The PDK used here is IHP SG13G2 with a modified .lib file: the timing, capacitance and power values were changed, while the .lef, .gds and wire RC files are unchanged. All results below are for the modified .lib, and differ from what the original PDK gives.

## src/rtl/local_reg_bank.sv

```systemverilog
// local_reg_bank
//   Register-file responder on the 0x90xx local read/write bus. It decodes an
//   8-bit address qualified by single-cycle Read/Write strobes. It holds the
//   control and scratch registers and issues one-cycle command strobes. It
//   also counts input events and accesses to undefined addresses.
//
//   Optional feature macro: LREG_TIMESTAMP_EN
//     Adds a free-running 32-bit timestamp at address 0x08. The timestamp can
//     be loaded by a write to that address. Without the macro, 0x08 is an
//     undefined address.
//
// Ports
//   Cclk      in   1   clock, rising edge
//   Reset_n   in   1   synchronous reset, active low
//   Address   in   8   local register address
//   DataOut   in   32  bus write data
//   DataIn    out  32  bus read data, registered, held until the next read
//   Read      in   1   read strobe
//   Write     in   1   write strobe
//   Ctrl0     out  32  CTRL0 register
//   Ctrl1     out  32  CTRL1 register
//   CmdPulse  out  8   one-cycle command strobes
//   Status    in   32  status word (Cclk domain)
//   EventIn   in   1   event level (Cclk domain); rising edges are counted
module local_reg_bank #(
    parameter logic [31:0] CTRL1_RST = 32'h0000_0000,
    parameter logic [31:0] BLOCK_ID  = 32'h9000_0001,
    parameter logic [31:0] UNDEF_VAL = 32'hDEAD_BEEF,
    parameter int          EVCNT_W   = 32
) (
    input  logic        Cclk,
    input  logic        Reset_n,
    input  logic [7:0]  Address,
    input  logic [31:0] DataOut,
    output logic [31:0] DataIn,
    input  logic        Read,
    input  logic        Write,
    output logic [31:0] Ctrl0,
    output logic [31:0] Ctrl1,
    output logic [7:0]  CmdPulse,
    input  logic [31:0] Status,
    input  logic        EventIn
);

    logic [31:0]        ctrl0;
    logic [31:0]        ctrl1;
    logic [31:0]        scratch;
    logic [7:0]         cmd_pulse;
    logic [31:0]        rd_data;
    logic [EVCNT_W-1:0] evcnt;
    logic [15:0]        errcnt;
    logic [31:0]        status_p1;
    logic               event_p1;
    logic [31:0]        tstamp;

    logic [31:0]        rdata;
    logic [31:0]        evcnt_ext;
    logic               addr_def;
    logic               ev_rise;

    function automatic logic [EVCNT_W-1:0] ev_sat_inc(input logic [EVCNT_W-1:0] v);
        return (&v) ? v : v + EVCNT_W'(1);
    endfunction

    function automatic logic [15:0] err_sat_inc(input logic [15:0] v);
        return (&v) ? v : v + 16'd1;
    endfunction

    assign ev_rise = EventIn & ~event_p1;

    // Read mux over the current (pre-write) register values. It also flags
    // whether the address is defined.
    always_comb begin
        evcnt_ext              = '0;
        evcnt_ext[EVCNT_W-1:0] = evcnt;
        addr_def               = 1'b1;
        rdata                  = UNDEF_VAL;
        case (Address)
            8'h00: rdata = ctrl0;
            8'h01: rdata = ctrl1;
            8'h02: rdata = 32'h0;
            8'h03: rdata = status_p1;
            8'h04: rdata = evcnt_ext;
            8'h05: rdata = scratch;
            8'h06: rdata = {16'h0, errcnt};
            8'h07: rdata = BLOCK_ID;
`ifdef LREG_TIMESTAMP_EN
            8'h08: rdata = tstamp;
`endif
            default: begin
                rdata    = UNDEF_VAL;
                addr_def = 1'b0;
            end
        endcase
    end

    always_ff @(posedge Cclk) begin
        if (!Reset_n) begin
            ctrl0     <= 32'h0;
            ctrl1     <= CTRL1_RST;
            scratch   <= 32'h0;
            cmd_pulse <= 8'h0;
            rd_data   <= 32'h0;
            evcnt     <= '0;
            errcnt    <= 16'h0;
            status_p1 <= 32'h0;
            event_p1  <= 1'b0;
        end else begin
            status_p1 <= Status;
            event_p1  <= EventIn;

            // The strobe is rebuilt every cycle, so back-to-back CMD writes
            // give back-to-back pulses and never accumulate bits.
            cmd_pulse <= (Write && Address == 8'h02) ? DataOut[7:0] : 8'h0;

            if (Write) begin
                case (Address)
                    8'h00:   ctrl0   <= DataOut;
                    8'h01:   ctrl1   <= DataOut;
                    8'h05:   scratch <= DataOut;
                    default: ;
                endcase
            end

            // The read captures pre-write values, so a simultaneous
            // read/write returns the old contents.
            if (Read)
                rd_data <= rdata;

            // A clear wins over a coincident increment.
            if (Write && Address == 8'h04)
                evcnt <= '0;
            else if (ev_rise)
                evcnt <= ev_sat_inc(evcnt);

            // Read and Write on the same edge count as a single access.
            if (Write && Address == 8'h06)
                errcnt <= 16'h0;
            else if ((Read || Write) && !addr_def)
                errcnt <= err_sat_inc(errcnt);
        end
    end

`ifdef LREG_TIMESTAMP_EN
    always_ff @(posedge Cclk) begin
        if (!Reset_n)
            tstamp <= 32'h0;
        else if (Write && Address == 8'h08)
            tstamp <= DataOut;
        else
            tstamp <= tstamp + 32'd1;
    end
`else
    assign tstamp = 32'h0;
`endif

    assign Ctrl0    = ctrl0;
    assign Ctrl1    = ctrl1;
    assign CmdPulse = cmd_pulse;
    assign DataIn   = rd_data;

endmodule

```

## config.mk

```make
export PLATFORM = ihp-sg13g2
export DESIGN_NAME = local_reg_bank
export DESIGN_NICKNAME = d
export VERILOG_FILES = /design/src/rtl/local_reg_bank.sv
export SDC_FILE = /design/constraint.sdc
export NUM_CORES = 1
export LEC_CHECK = 0
export BUFFER_PORTS_ARGS = -buffer_cell sg13g2_buf_2
export CAP_MARGIN = 25
export CORE_MARGIN = 24
export CORE_UTILIZATION = 52
export DETAILED_ROUTE_END_ITERATION = 10
export HOLD_SLACK_MARGIN = 0.05
export LIB_FILES = /design/modified/sg13g2_stdcell_typ_1p20V_25C.lib
export MAX_ROUTING_LAYER = Metal4
export PLACE_DENSITY = 0.79
export SETUP_SLACK_MARGIN = 0.1
export SYNTH_ARGS = -nofsm -noshare
export SYNTH_HDL_FRONTEND = slang
export SYNTH_SLANG_ARGS = --single-unit
```

## constraint.sdc

```tcl
create_clock -name Cclk -period 1.2 [get_ports Cclk]
set_input_delay 0 -clock Cclk [delete_from_list [all_inputs] [get_ports Cclk]]
set_output_delay 0 -clock Cclk [all_outputs]
set_load 0.01 [all_outputs]
```

## ihp-sg13g2_excerpts/config.mk

```make
# Excerpt of ihp-sg13g2/config.mk
# The design's config.mk overrides what is set with ?=.
export DONT_USE_CELLS += \
sg13g2_lgcp_1 \
sg13g2_sighold \
sg13g2_slgcp_1 \
sg13g2_dfrbp_2
export IO_PLACER_V ?= Metal2
export IO_PLACER_H ?= Metal3
export MIN_ROUTING_LAYER    ?= Metal2
export MAX_ROUTING_LAYER    ?= Metal5
```

## ihp-sg13g2_excerpts/tech.lef

```lef
# Excerpt of ihp-sg13g2/lef/sg13g2_tech.lef
LAYER Metal1
  TYPE ROUTING ;
  DIRECTION HORIZONTAL ;
  PITCH 0.42 ;
  WIDTH 0.16 ;
END Metal1
LAYER Metal2
  TYPE ROUTING ;
  DIRECTION VERTICAL ;
  PITCH 0.48 ;
  WIDTH 0.20 ;
END Metal2
LAYER Metal3
  TYPE ROUTING ;
  DIRECTION HORIZONTAL ;
  PITCH 0.42 ;
  WIDTH 0.20 ;
END Metal3
LAYER Metal4
  TYPE ROUTING ;
  DIRECTION VERTICAL ;
  PITCH 0.48 ;
  WIDTH 0.20 ;
END Metal4
LAYER Metal5
  TYPE ROUTING ;
  DIRECTION HORIZONTAL ;
  PITCH 0.42 ;
  WIDTH 0.20 ;
END Metal5
# Excerpt of ihp-sg13g2/lef/sg13g2_stdcell.lef
SITE CoreSite
  CLASS CORE ;
  SIZE 0.48 BY 3.78 ;
END CoreSite
```

## ihp-sg13g2_excerpts/setRC.tcl

```tcl
# Excerpt of ihp-sg13g2/setRC.tcl
# kohm/um and pF/um, for estimates until the routed wires are extracted.
set_layer_rc -layer Metal2 -resistance 2.53519E-03 -capacitance 1.69121E-04
set_layer_rc -layer Metal3 -resistance 1.54329E-03 -capacitance 1.82832E-04
set_layer_rc -layer Metal4 -resistance 6.31424E-04 -capacitance 1.66454E-04
set_layer_rc -layer Metal5 -resistance 6.84051E-04 -capacitance 8.57431E-05
set_wire_rc -signal -resistance 2.07259E-03 -capacitance 1.73072E-04
set_wire_rc -clock -resistance 2.48603E-03 -capacitance 1.44812E-04
```

## ihp-sg13g2_excerpts/modified/cells.lib

```liberty
/* modified .lib (not the original values) */
/* Excerpt of the modified library that the flow read. It holds, for a selection of cell families,
   the type with the most total area after synthesis of run 1. Some cells of the worst setup path
   after layout of run 1 are included. Some of that path's arcs have their delay table, with only
   the index points near the path's slews and loads. The other tables are samples, cut to their
   first index points. Other cells, attributes and tables are omitted. */
/* /design/modified/sg13g2_stdcell_typ_1p20V_25C.lib (modified) */
library (sg13g2_stdcell_typ_1p20V_25C) {
  delay_model : table_lookup;
  capacitive_load_unit (1,pf);
  leakage_power_unit : "1pW";
  time_unit : "1ns";
  voltage_unit : "1V";
  nom_voltage : 1.2;
  power_lut_template (POWER_7x7ds1) {
    variable_1 : input_transition_time;
    variable_2 : total_output_net_capacitance;
  }
  lu_table_template (TIMING_DELAY_7x7ds1) {
    variable_1 : input_net_transition;
    variable_2 : total_output_net_capacitance;
  }
  power_lut_template (passive_POWER_7x1ds1) {
    variable_1 : input_transition_time;
  }
  cell (sg13g2_a21oi_1) {
    area : 9.072;
    cell_leakage_power : 58.3833;
    pin (Y) {
      direction : "output";
      function : "!((A1*A2)+B1)";
    }
    pin (A1) {
      direction : "input";
      capacitance : 0.00235086;
    }
    pin (A2) {
      direction : "input";
      capacitance : 0.0023786;
    }
    pin (B1) {
      direction : "input";
      capacitance : 0.00224507;
    }
  }
  cell (sg13g2_a21oi_2) {
    area : 14.5152;
    pin (Y) {
      direction : "output";
      function : "!((A1*A2)+B1)";
      timing () {
        related_pin : "A2";
        timing_sense : negative_unate;
        timing_type : combinational;
        cell_fall (TIMING_DELAY_7x7ds1) {
          index_1 ("0.0186, 0.0966");
          index_2 ("0.001, 0.0468");
          values ( \
            "0.0395033, 0.133787", \
            "0.0666395, 0.170053" \
          );
        }
      }
    }
    pin (A1) {
      direction : "input";
      capacitance : 0.00453417;
    }
    pin (A2) {
      direction : "input";
      capacitance : 0.00474262;
    }
    pin (B1) {
      direction : "input";
      capacitance : 0.00439929;
    }
  }
  cell (sg13g2_and2_1) {
    area : 9.072;
    cell_leakage_power : 70.1811;
    pin (X) {
      direction : "output";
      function : "(A*B)";
      timing () {
        related_pin : "A";
        timing_sense : positive_unate;
        timing_type : combinational;
        cell_rise (TIMING_DELAY_7x7ds1) {
          index_1 ("0.0186, 0.0966, 0.174");
          index_2 ("0.001, 0.0234");
          values ( \
            "0.0709383, 0.144538", \
            "0.105381, 0.180022", \
            "0.127984, 0.203509" \
          );
        }
      }
      internal_power () {
        related_pin : "B";
        rise_power (POWER_7x7ds1) {
          index_1 ("0.0186, 0.0966, 0.174");
          index_2 ("0.001, 0.0234, 0.039");
          values ( \
            "0.00850252, 0.00894044, 0.008943", \
            "0.00823427, 0.00862629, 0.0087311", \
            "0.0081854, 0.00851218, 0.00855001" \
          );
        }
      }
    }
    pin (A) {
      direction : "input";
      capacitance : 0.00284767;
    }
    pin (B) {
      direction : "input";
      capacitance : 0.00284045;
    }
  }
  cell (sg13g2_buf_1) {
    area : 7.2576;
    cell_leakage_power : 63.9839;
    pin (X) {
      direction : "output";
      function : "A";
    }
    pin (A) {
      direction : "input";
      capacitance : 0.00242183;
    }
  }
  cell (sg13g2_buf_8) {
    area : 23.5872;
    pin (X) {
      direction : "output";
      function : "A";
      timing () {
        related_pin : "A";
        timing_sense : positive_unate;
        timing_type : combinational;
        cell_rise (TIMING_DELAY_7x7ds1) {
          index_1 ("0.0186, 0.0966, 0.174, 0.3294");
          index_2 ("0.001, 0.1872");
          values ( \
            "0.0575465, 0.132572", \
            "0.0964889, 0.172726", \
            "0.121824, 0.200084", \
            "0.158459, 0.241316" \
          );
        }
      }
    }
    pin (A) {
      direction : "input";
      capacitance : 0.00916538;
    }
  }
  cell (sg13g2_dfrbpq_1) {
    area : 48.9888;
    cell_leakage_power : 403.308;
    pin (Q) {
      direction : "output";
      function : "IQ";
      timing () {
        related_pin : "CLK";
        timing_sense : non_unate;
        timing_type : rising_edge;
        cell_rise (TIMING_DELAY_7x7ds1) {
          index_1 ("0.0186, 0.0966");
          index_2 ("0.001, 0.0234, 0.039");
          values ( \
            "0.159438, 0.225987, 0.270169", \
            "0.197761, 0.264896, 0.309197" \
          );
        }
      }
    }
    pin (CLK) {
      direction : "input";
      capacitance : 0.00243732;
      internal_power () {
        rise_power (passive_POWER_7x1ds1) {
          index_1 ("0.0186, 0.0966, 0.174");
          values ( \
            "0.0108259, 0.0104473, 0.0104732" \
          );
        }
      }
    }
    pin (D) {
      direction : "input";
      capacitance : 0.00124927;
    }
    pin (RESET_B) {
      direction : "input";
      capacitance : 0.00447626;
    }
    ff (IQ,IQN) {
      clear : "RESET_B'";
      clocked_on : "CLK";
      next_state : "D";
    }
  }
  cell (sg13g2_inv_1) {
    area : 5.4432;
    cell_leakage_power : 40.9521;
    pin (Y) {
      direction : "output";
      function : "!(A)";
      timing () {
        related_pin : "A";
        timing_sense : negative_unate;
        timing_type : combinational;
        cell_rise (TIMING_DELAY_7x7ds1) {
          index_1 ("0.0186, 0.0966");
          index_2 ("0.001, 0.0234, 0.039");
          values ( \
            "0.0207703, 0.0857459, 0.129418", \
            "0.0402317, 0.128653, 0.174065" \
          );
        }
      }
    }
    pin (A) {
      direction : "input";
      capacitance : 0.00217926;
    }
  }
  cell (sg13g2_mux2_1) {
    area : 18.144;
    cell_leakage_power : 192.144;
    pin (X) {
      direction : "output";
      function : "(!S*A0)+(S*A1)";
      timing () {
        related_pin : "A0";
        timing_sense : positive_unate;
        timing_type : combinational;
        cell_rise (TIMING_DELAY_7x7ds1) {
          index_1 ("0.0186, 0.0966, 0.174");
          index_2 ("0.001, 0.0234");
          values ( \
            "0.0832059, 0.157582", \
            "0.120608, 0.195335", \
            "0.14606, 0.221728" \
          );
        }
      }
      internal_power () {
        related_pin : "S";
        rise_power (POWER_7x7ds1) {
          index_1 ("0.0186, 0.0966");
          index_2 ("0.001, 0.0234");
          values ( \
            "0.00862293, 0.0089845", \
            "0.00853616, 0.00887939" \
          );
        }
      }
    }
    pin (A0) {
      direction : "input";
      capacitance : 0.00269713;
    }
    pin (A1) {
      direction : "input";
      capacitance : 0.00279807;
    }
    pin (S) {
      direction : "input";
      capacitance : 0.0048988;
    }
  }
  cell (sg13g2_nand2_1) {
    area : 7.2576;
    cell_leakage_power : 37.373;
    pin (Y) {
      direction : "output";
      function : "!(A*B)";
    }
    pin (A) {
      direction : "input";
      capacitance : 0.00216445;
    }
    pin (B) {
      direction : "input";
      capacitance : 0.00223359;
    }
  }
  cell (sg13g2_nand4_1) {
    area : 10.8864;
    pin (Y) {
      direction : "output";
      function : "!(A*B*C*D)";
      timing () {
        related_pin : "D";
        timing_sense : negative_unate;
        timing_type : combinational;
        cell_fall (TIMING_DELAY_7x7ds1) {
          index_1 ("0.0186, 0.0966");
          index_2 ("0.001, 0.0234, 0.039");
          values ( \
            "0.0547512, 0.172187, 0.25307", \
            "0.071804, 0.19139, 0.272511" \
          );
        }
      }
    }
    pin (A) {
      direction : "input";
      capacitance : 0.00215327;
    }
    pin (B) {
      direction : "input";
      capacitance : 0.00225775;
    }
    pin (C) {
      direction : "input";
      capacitance : 0.0022718;
    }
    pin (D) {
      direction : "input";
      capacitance : 0.00224951;
    }
  }
  cell (sg13g2_nor2_1) {
    area : 7.2576;
    cell_leakage_power : 72.1434;
    pin (Y) {
      direction : "output";
      function : "!(A+B)";
    }
    pin (A) {
      direction : "input";
      capacitance : 0.0022197;
    }
    pin (B) {
      direction : "input";
      capacitance : 0.00213091;
    }
  }
  cell (sg13g2_nor4_2) {
    area : 21.7728;
    pin (Y) {
      direction : "output";
      function : "!(A+B+C+D)";
      timing () {
        related_pin : "D";
        timing_sense : negative_unate;
        timing_type : combinational;
        cell_rise (TIMING_DELAY_7x7ds1) {
          index_1 ("0.0186, 0.0966, 0.174, 0.3294");
          index_2 ("0.001, 0.0468");
          values ( \
            "0.0716058, 0.390901", \
            "0.0995178, 0.420361", \
            "0.120071, 0.451761", \
            "0.14882, 0.517948" \
          );
        }
      }
    }
    pin (A) {
      direction : "input";
      capacitance : 0.00420398;
    }
    pin (B) {
      direction : "input";
      capacitance : 0.00417353;
    }
    pin (C) {
      direction : "input";
      capacitance : 0.0041406;
    }
    pin (D) {
      direction : "input";
      capacitance : 0.0040398;
    }
  }
  cell (sg13g2_o21ai_1) {
    area : 9.072;
    cell_leakage_power : 105.111;
    pin (Y) {
      direction : "output";
      function : "!((A1+A2)*B1)";
      timing () {
        related_pin : "A1";
        timing_sense : negative_unate;
        timing_type : combinational;
        cell_rise (TIMING_DELAY_7x7ds1) {
          index_1 ("0.0186, 0.0966, 0.174");
          index_2 ("0.001, 0.0234");
          values ( \
            "0.0795414, 0.266116", \
            "0.113464, 0.304678", \
            "0.135522, 0.33768" \
          );
        }
      }
    }
    pin (A1) {
      direction : "input";
      capacitance : 0.00333783;
    }
    pin (A2) {
      direction : "input";
      capacitance : 0.00330719;
    }
    pin (B1) {
      direction : "input";
      capacitance : 0.00317753;
    }
  }
  cell (sg13g2_or3_1) {
    area : 12.7008;
    cell_leakage_power : 106.073;
    pin (X) {
      direction : "output";
      function : "(A+B+C)";
      timing () {
        related_pin : "C";
        timing_sense : positive_unate;
        timing_type : combinational;
        cell_rise (TIMING_DELAY_7x7ds1) {
          index_1 ("0.0186, 0.0966");
          index_2 ("0.001, 0.0234");
          values ( \
            "0.0654233, 0.142126", \
            "0.107471, 0.185215" \
          );
        }
      }
    }
    pin (A) {
      direction : "input";
      capacitance : 0.00230886;
    }
    pin (B) {
      direction : "input";
      capacitance : 0.00224959;
    }
    pin (C) {
      direction : "input";
      capacitance : 0.00213874;
    }
  }
  cell (sg13g2_tiehi) {
    area : 7.2576;
    cell_leakage_power : 38.3236;
    pin (L_HI) {
      direction : "output";
      function : "1";
    }
  }
  cell (sg13g2_xnor2_1) {
    area : 14.5152;
    cell_leakage_power : 81.8021;
    pin (Y) {
      direction : "output";
      function : "!(A^B)";
      timing () {
        related_pin : "A";
        timing_sense : non_unate;
        timing_type : combinational;
        cell_rise (TIMING_DELAY_7x7ds1) {
          index_1 ("0.0186, 0.0966");
          index_2 ("0.001, 0.0234");
          values ( \
            "0.0636434, 0.218106", \
            "0.0958672, 0.255742" \
          );
        }
      }
    }
    pin (A) {
      direction : "input";
      capacitance : 0.00618397;
    }
    pin (B) {
      direction : "input";
      capacitance : 0.00559714;
    }
  }
}
```

The following results are with the modified .lib, not the original.
After elaboration in Yosys (flattened, before gate mapping):

Index checks and enable logic that the tools add are counted.

* input bits: 77
* output and inout bits: 104
* flip-flop bits (word level): 217

* add/sub/neg operators: 2
* equality and inequality tests: 7
* bitwise operators: 5
* reduce and logical (&&, ||, !) cells: 18
* mux-type cells: 2

Operator list (count)
* $pmux 32 s8: 1
* $add 32x1->32 const B: 1
* $eq 8x3->1 const B: 4
* $reduce_and 32->1: 1
* $add 16x1->16 const B: 1
* $eq 8x2->1 const B: 2
* $reduce_and 16->1: 1
* $reduce_and 2->1: 6
* $eq 8x1->1 const B: 1
* $logic_not 8->1: 1
* $reduce_or 8->1: 1
* $logic_and 1x1->1: 4
* $not 1->1: 4
* $reduce_or 2->1: 2
* $and 1x1->1: 1
* $logic_not 1->1: 1
* $logic_or 1x1->1: 1
* $mux 1: 1

Longest topological paths before layout:

Gate-level depths: netlist of run 1.

* depth after elaboration: 6
* depth in mapped cells: 9

Least setup slack after synthesis of run 1:

No wires, ideal clock.

* kind: register to register
* start point: register evcnt[23]
* end point: register evcnt[10]
* data required time: 1.073 ns
* slack: -0.020 ns
* arrival time: 1.093 ns
* path buffers: 4
* setup time: 0.127 ns
* stages on the path, launching flop included: 10
* path through: dfrbpq_1 > nand4_1 > buf_2 > or3_1 > buf_2 > nor4_2 > buf_2 > buf_4 > or3_1 > a21oi_1

* cells in the longest elaborated chain, start to end: 3

RTL lines
* start: declaration: line 50 `logic [EVCNT_W-1:0] evcnt;`
* start signal: assignment: line 134 `evcnt <= ev_sat_inc(evcnt);`
* $reduce_and 32->1: line 62 `return (&v) ? v : v + EVCNT_W'(1);`
* $not 1->1 (no source line)
* $reduce_and 2->1 (no source line)

Every way passes these cells.
A chain may end at the register's enable or synchronous reset.

Final worst setup path of run 1:

* start point: register evcnt[30]
* end point: register evcnt[6]

The elaborated chain is that of the path after synthesis.

Use of the excerpt's cells after synthesis of run 1:

Cells by type
* dfrbpq_1: count 217, total area 10630.6 µm²
* mux2_1: count 80, total area 1451.5 µm²
* and2_1: count 115, total area 1043.3 µm²
* a21oi_1: count 101, total area 916.3 µm²
* o21ai_1: count 83, total area 753.0 µm²
* nand2_1: count 58, total area 420.9 µm²
* buf_1: count 57, total area 413.7 µm²
* or3_1: count 31, total area 393.7 µm²
* nor2_1: count 32, total area 232.2 µm²
* inv_1: count 33, total area 179.6 µm²
* buf_8: count 6, total area 141.5 µm²
* nand4_1: count 10, total area 108.9 µm²
* nor4_2: count 4, total area 87.1 µm²
* xnor2_1: count 6, total area 87.1 µm²
* tiehi: count 1, total area 7.3 µm²
* other types (20): count 233, total area 2778.0 µm²
* total: count 1067, total area 19644.7 µm²

Worst setup path after layout of run 1, arc by arc:

With extracted wires. A load is pins plus wire; the timer also models wire resistance, so a delay can differ from the table's value at that load.

* kind: register to register
* launch clock arrival: 0.3163 ns

Arc by arc
* dfrbpq_1: pins CLK to Q, edge in and out rise to rise, input wire delay 0.0000 ns, slew at the input 0.0275 ns, output load 0.0072 pF, arc delay 0.1823 ns
* nand4_1: pins D to Y, edge in and out rise to fall, input wire delay 0.0001 ns, slew at the input 0.0403 ns, output load 0.0085 pF, arc delay 0.0989 ns
* or3_1: pins A to X, edge in and out fall to fall, input wire delay 0.0001 ns, slew at the input 0.0839 ns, output load 0.0236 pF, arc delay 0.2680 ns
* nor4_2: pins D to Y, edge in and out fall to rise, input wire delay 0.0006 ns, slew at the input 0.1084 ns, output load 0.0137 pF, arc delay 0.1920 ns
* buf_8: pins A to X, edge in and out rise to rise, input wire delay 0.0002 ns, slew at the input 0.2022 ns, output load 0.0738 pF, arc delay 0.1586 ns
* buf_8: pins A to X, edge in and out rise to rise, input wire delay 0.0006 ns, slew at the input 0.0560 ns, output load 0.0208 pF, arc delay 0.0842 ns
* or3_1: pins C to X, edge in and out rise to rise, input wire delay 0.0001 ns, slew at the input 0.0259 ns, output load 0.0080 pF, arc delay 0.0934 ns
* a21oi_2: pins A2 to Y, edge in and out rise to fall, input wire delay 0.0001 ns, slew at the input 0.0523 ns, output load 0.0062 pF, arc delay 0.0624 ns

* arrival time: 1.4580 ns
* data required time: 1.3906 ns
* slack: -0.0674 ns

The following results are with the modified .lib, not the original.
==> impl_metrics.toml, run 1 <==
[setup_path]
path_class = "reg2reg"
slowest_delay_ns = 0.27
worst_setup_path_start_kind = "flip-flop"
path_delay_family = "simple AND/OR/NAND/NOR gates"
critical_path.max_fanout = 8
worst_case_reg_to_reg_path_depth = 7
critPathCaptureType = "flip-flop"
crit_path_cell_chain = "nand4_1, or3_1, nor4_2, buf_8, buf_8, or3_1, a21oi_2"
crit_path_cell_count = 7
timing.reg2reg.setup_slack_ns = -0.07
worst_r2r_endpoint = "evcnt[6]"
timing.critical_path.arrival_ns = 1.46
reg2reg_from = "evcnt[30]"
timing.critical_path.required_ns = 1.39
cpMaxStageDelayCell = "or3_1"
critPathBufInv = 2

[hold_path]
end_of_the_worst_hold_path = "Ctrl0[21]"
worstHoldPathType = "in2reg"
hp-start = "Address[1]"
hold-path-cell-count = 5

[cts]
path_clk_slew_ns = 0.03
clkLatencyLatePin_ns = 0.32
number_of_sinks_on_the_clock_net = 217
clock_path_buffers = 3
numCtsBuffers = 33
clock-root-buffer = "buf_8"
cts_tree = "built"
h-tree-depth = 2

[floorplanning]
floorplan.tapcells = 0
floorplan.initialDensity_pct = 53.6
number_of_primary_i_o_pins = 181
core_region_area_um2 = 36700
die_w_um = 242
fp.dieArea_um2 = 58700
floorplan.die.height_um = 242
rows = 50

[global_routing]
first_global_vias = 10000
grt_use_total_pct = 15.3
grt_first_pass_wirelength_um = 74400
antenna_violations_before_repair = 0
largest_net_degree_at_the_start_of_global_routing = 9
grt_overflow = 0

[routing]
detailedRoute.firstIterationViolations = 734
drt-pass1-iter-count = 5
dr_total_vias = 9872
drt-vias-per-instance = 5.87
routed_wl_um = 50200
wl_per_cell_um = 29.8
drcViolationCount = 0
residual_antenna_violating_net_count_after_detailed_routing = 0

[power]
sw_frac_of_total_pct = 15.6
fin_total_pwr_mw = 16.4
power.share.clock_pct = 35.2
power-per-cell-area_nw_per_um2 = 612
internal_power_mw = 13.8
p_comb_share_pct = 5.0
power_frac_seq_pct = 59.8
power.net_switching_mw = 2.55
leakagePower_nw = 550
peakVddDrop_mv = 10.9

[sta]
fanout_violations = 0
worst_slew_pin_slew_ns = 0.253
final.setup.worst_slack_ns = -0.0674
fmax_ghz = 0.789
timing.final.setup_violations = 22
clock-skew-final_ns = 0.0110
setup-tns-final_ns = -0.725
relSlewSlack_pct = 89.9
finalHoldViolations = 0
period_needed_ns = 1.27
min_period_over_period_pct = 106
unrepaired_setup_endpoints_after_global_routing = "yes"
report.final.slew_viol_count = 0

[yosys]
avgSynthCellArea_um2 = 18.4
yosys.area_share.simple_pct = 17.6
netlist_area_um2 = 19600
synth_cell_types = 35
synth_top_cell_by_area = "dfrbpq_1"
commonest_register_cell_after_synthesis = "dfrbpq_1"
syn_inst = 1067
seq_area_frac_synth_pct = 54.1
ys_top_cells_by_area = "dfrbpq_1 54%, mux2_1 7.4%, and2_1 5.3%, a21oi_1 4.7%, o21ai_1 3.8%"
post-synth-top-area-fraction_pct = 54.1
synth-compound-area-share_pct = 13.6
yosys_register_bits = 217
synth-xor-area-share_pct = 0.443
muxShareOfSynthArea_pct = 7.97
yosys_warnings = 1
synth_comb_area_leader = "simple AND/OR/NAND/NOR gates"

[placed_design]
detailedPlace.worstSlack_ns = -0.0607
post-dp-hpwl_um = 37700
gpl.final_weighted_congestion = 0.693
port_buffers = 180

[cells_and_area]
synthToLayoutAreaGrowth_pct = 36.0
regArea_um2 = 10700
multiInputGateArea_um2 = 7890
antenna-diode-count = 0
final_util_pct = 72.9
fin_nets = 1759
layout_commonest_cell = "tiehi"
layout_common_cells = "217 x tiehi, 209 x buf_2, 201 x dfrbpq_1, 139 x buf_1, 114 x and2_1"
nFillCells = 1551
fraction_of_final_layout_cells_with_drive_strength_greater_than_1_pct = 19.8

[status]
violations = "setup timing"
status = "finished with violations"

[flow_run]
timing.max_cap.violations = 0
-- logic make-up (layout without fill, tap and decap cells) --
kind of cell / Yosys count / in the layout
simple gates: 363 / 363
xor+xnor: 6 / 6
other cells: 1 / 217
buf+inv: 133 / 532
flops: 217 / 217
compound gates: 264 / 264
mux: 83 / 83
-- flip-flops by register name, indices dropped and copies added (netlist names) --
register	cells
CmdPulse	8
Ctrl0	32
Ctrl1	32
DataIn	32
errcnt	16
evcnt	32
event_p1	1
scratch	32
status_p1	32
-- worst max-delay path by stage --
stage,startpoint,endpoint,slack (ns)
2_1_floorplan,evcnt[24],evcnt[9],0.01
3_3_place_gp,Address[4],Ctrl1[4],-0.03
3_5_place_dp,Address[4],Ctrl1[7],-0.06
4_1_cts,evcnt[0],evcnt[0],-0.05
5_1_grt,evcnt[25],evcnt[0],-0.12
6_report,evcnt[30],evcnt[6],-0.07
-- per-layer routing --
metal   GRT usage [%]  vias up  wire length (um)
Metal5              -        -                 0
Metal4          0.290        0              2340
Metal3           17.4      351             21800
Metal2           27.6     4550             26100
Metal1              -     4971                 -
-- metrics by stage --
step           cells  instance area, um^2  hold WS, ns
6_report        1682                26700        0.118
5_1_grt         1682                26700        0.105
4_1_cts         1674                26500       0.0888
3_5_place_dp    1550                23700        0.164
3_3_place_gp    1550                23700        0.165
2_1_floorplan   1283                21300       0.0905
-- power by group through the flow --
stage / Clock (mW) / Sequential (mW) / Combinational (mW)
after global routing: 6.01 / 9.79 / 0.881
after detailed placement: 0 / 9.87 / 0.618
final: 5.76 / 9.79 / 0.810
after global placement: 0 / 9.87 / 0.609
after CTS: 5.74 / 9.79 / 0.768
after floorplan: 0 / 9.87 / 0.294
-- cell type report --
cell class,count,share of cell area (%)
clock buffers,34,5.22
clock inverters,1,0.0679
inverters,33,0.672
multi-input cells,716,29.5
flip-flops and latches,217,39.9
tie cells,217,5.89
repair buffers,464,18.7
-- synth_stat cells, types with 4 or more instances --
cell type,number
inv_1,33
a221oi_1,33
and4_1,8
nand3_1,43
a21oi_1,101
nor4_2,4
nor4_1,6
dfrbpq_1,217
nor2_1,32
nor2b_1,14
nand2_1,58
buf_4,10
buf_1,57
nand2b_1,7
nand3b_1,5
xnor2_1,6
and3_1,15
buf_2,24
mux2_1,80
and2_1,115
or2_1,4
nor3_1,8
buf_8,6
o21ai_1,83
or3_1,31
a22oi_1,43
nand4_1,10
-- worst reg2reg max path, delay by kind of cell (launching register included) --
family / cells / stage delay, ns
AO/OA/AOI/OAI: 1 / 0.06
AND/OR/NAND/NOR: 4 / 0.65
buffers and inverters: 2 / 0.24
flip-flops: 1 / 0.18
-- repair_timing --
item	CTS	global route
gates resized for setup	17	23
setup endpoints to repair	45	113
setup buffers	18	8
pin swaps	32	29
hold endpoints to repair	144	0
hold buffers	71	0
No activity file was read; power rests on OpenSTA's default activity.
==> run 2, diff against run 1 <==
--- a/config.mk
+++ b/config.mk
@@ -8,12 +8,12 @@
 export BUFFER_PORTS_ARGS = -buffer_cell sg13g2_buf_2
 export CAP_MARGIN = 25
 export CORE_MARGIN = 24
-export CORE_UTILIZATION = 52
+export CORE_UTILIZATION = 57
 export DETAILED_ROUTE_END_ITERATION = 10
 export HOLD_SLACK_MARGIN = 0.05
 export LIB_FILES = /design/modified/sg13g2_stdcell_typ_1p20V_25C.lib
 export MAX_ROUTING_LAYER = Metal4
-export PLACE_DENSITY = 0.79
+export PLACE_DENSITY = 0.82
 export SETUP_SLACK_MARGIN = 0.1
 export SYNTH_ARGS = -nofsm -noshare
 export SYNTH_HDL_FRONTEND = slang
==> constraint.sdc (replaced) <==
create_clock -name Cclk -period 1.3 [get_ports Cclk]
set_input_delay 0 -clock Cclk [delete_from_list [all_inputs] [get_ports Cclk]]
set_output_delay 0 -clock Cclk [all_outputs]
set_load 0.01 [all_outputs]
The following results are with the modified .lib, not the original.
==> run 2 against run 1 <==
  * The flow still finishes with violations (setup timing)
  * Clock skew increased by 0.0044 ns
  * Setup slack improved by 0.060 ns
  * Global-route usage increased by 1.2 points
  * Total power decreased by 7.7%
  * Clock power decreased by 7.3%
  * Sequential cell count unchanged
  * Maximum frequency decreased by 3.0%
  * Final area decreased by 2.1%
==> impl_metrics.toml, run 2 (same netlist as run 1, synthesis figures left out) <==
[status]
status = "finished with violations"
violations = "setup timing"

[routing]
metal2Wirelength_um = 26100
routed_wl_um = 51100
routed-wl-metal3_um = 21800
drt-vias-per-instance = 6.11
detailedRoute.firstIterationViolations = 839
drcViolationCount = 0
dr_total_vias = 10200
wl_per_cell_um = 30.8
residual_antenna_violating_net_count_after_detailed_routing = 0
drt-pass1-iter-count = 5
routed-wl-metal4_um = 3240

[cts]
cts_tree = "built"
h-tree-depth = 2
number_of_sinks_on_the_clock_net = 217
clock-root-buffer = "buf_8"
clkLatencyLatePin_ns = 0.33
numCtsBuffers = 33
path_clk_slew_ns = 0.03
clock_path_buffers = 3

[floorplanning]
fp.dieArea_um2 = 54600
rows = 48
floorplan.die.height_um = 234
die_w_um = 234
core_region_area_um2 = 33600
floorplan.tapcells = 0
floorplan.initialDensity_pct = 58.4
number_of_primary_i_o_pins = 181

[global_routing]
grt_use_metal2_pct = 30.7
largest_net_degree_at_the_start_of_global_routing = 9
antenna_violations_before_repair = 0
grt_first_pass_wirelength_um = 74900
first_global_vias = 9765
grt_overflow = 0
grt.metal3_usage_pct = 18.2
grtUsagemetal4_pct = 0.232
global_routing_s_busiest_layer = "Metal2"
grt_use_total_pct = 16.5

[power]
leakagePower_nw = 440
power-per-cell-area_nw_per_um2 = 577
fin_total_pwr_mw = 15.1
peakVddDrop_mv = 7.81

[placed_design]
post-dp-hpwl_um = 37300
port_buffers = 180
gpl.final_weighted_congestion = 0.680
dp_cells = 1537

[flow_run]
timing.max_cap.violations = 0

[sta]
unrepaired_setup_endpoints_after_global_routing = "yes"
final.setup.worst_slack_ns = -0.00711
clock-skew-final_ns = 0.0154
min_period_over_period_pct = 101
period_needed_ns = 1.31
fanout_violations = 0
worst_slew_pin_slew_ns = 0.331
relSlewSlack_pct = 86.8
fmax_ghz = 0.765
report.final.slew_viol_count = 0
finalHoldViolations = 0
timing.final.setup_violations = 2

[cells_and_area]
fin_nets = 1738
layout_common_cells = "217 x tiehi, 211 x dfrbpq_1, 205 x buf_2, 149 x buf_1, 114 x and2_1"
regArea_um2 = 10600
multiInputGateArea_um2 = 7880
fraction_of_final_layout_cells_with_drive_strength_greater_than_1_pct = 17.7
antenna-diode-count = 0
nFillCells = 1318
layout_commonest_cell = "tiehi"
fin_cells = 1661
synthToLayoutAreaGrowth_pct = 33.1

[setup_path]
critPathCaptureType = "flip-flop"
timing.critical_path.required_ns = 1.49
timing.critical_path.arrival_ns = 1.50
worst_setup_path_start_kind = "flip-flop"
path_class = "reg2reg"
critical_path.max_fanout = 5

[hold_path]
worstHoldPathType = "in2reg"
[run 2: cell types whose count changed in the layout (fill, tap and decap cells not counted), sizes merged]
cell,previous run,this run
dlygate4sd3,71,68
buf,427,409
[run 2: area by class of cell]
cell class | count | share of cell area [%]
tie cells | 217 | 6.02
repair buffers | 443 | 17.1
clock buffers | 34 | 5.33
inverters | 33 | 0.687
flip-flops and latches | 217 | 40.7
multi-input cells | 716 | 30.1
clock inverters | 1 | 0.0694
[run 2: final timing paths]
kind,endpoint,slack [ns],start,depth (start not counted)
max,evcnt[29],-0.007,evcnt[15],8
min reg2reg,DataIn[31],0.29,status_p1[31],2
max reg2reg,evcnt[29],-0.007,evcnt[15],8
min,errcnt[4],0.08,Address[7],5
[run 2: power breakdown]
| group | internal [mW] | switching, mW |
|---|---|---|
| clock network | 3.41 | 1.92 |
| registers | 8.99 | 0.0450 |
| logic | 0.324 | 0.401 |
[run 2: through the flow]
stage                     instance area [um^2]  hold slack [ns]  TNS (ns)  utilization, %  setup slack (ns)
after global placement                   23300            0.165         0            69.4            0.0105
after CTS                                26000           0.0609         0            77.3            0.0515
after global routing                     26200           0.0904     -1.21            77.8           -0.0943
after detailed placement                 23300            0.165    -0.128            69.4           -0.0309
final                                    26200           0.0771  -0.00815            77.8          -0.00711
after floorplan                          21200           0.0905         0               -            0.0831
[run 2: worst max-delay path, cell delays in order (launching register included)]
cell      delay, ns
dfrbpq_1       0.18
and3_1         0.14
buf_1          0.12
and4_1         0.22
nand4_1        0.18
buf_1          0.13
buf_1          0.08
nand2b_1       0.06
a21oi_2        0.06
[run 2: what timing repair did]
item | in CTS | in global routing
pin swaps | 31 | 25
hold buffers | 68 | 0
resized for setup | 9 | 26
endpoints found under the setup margin | 30 | 45
setup buffers | 12 | 9
hold endpoints to repair | 144 | 0
[run 2: per-layer routing]
metal,vias up,share of wire [%]
Metal5,-,0
Metal1,4934,-
Metal2,4676,51
Metal4,0,6.3
Metal3,543,43
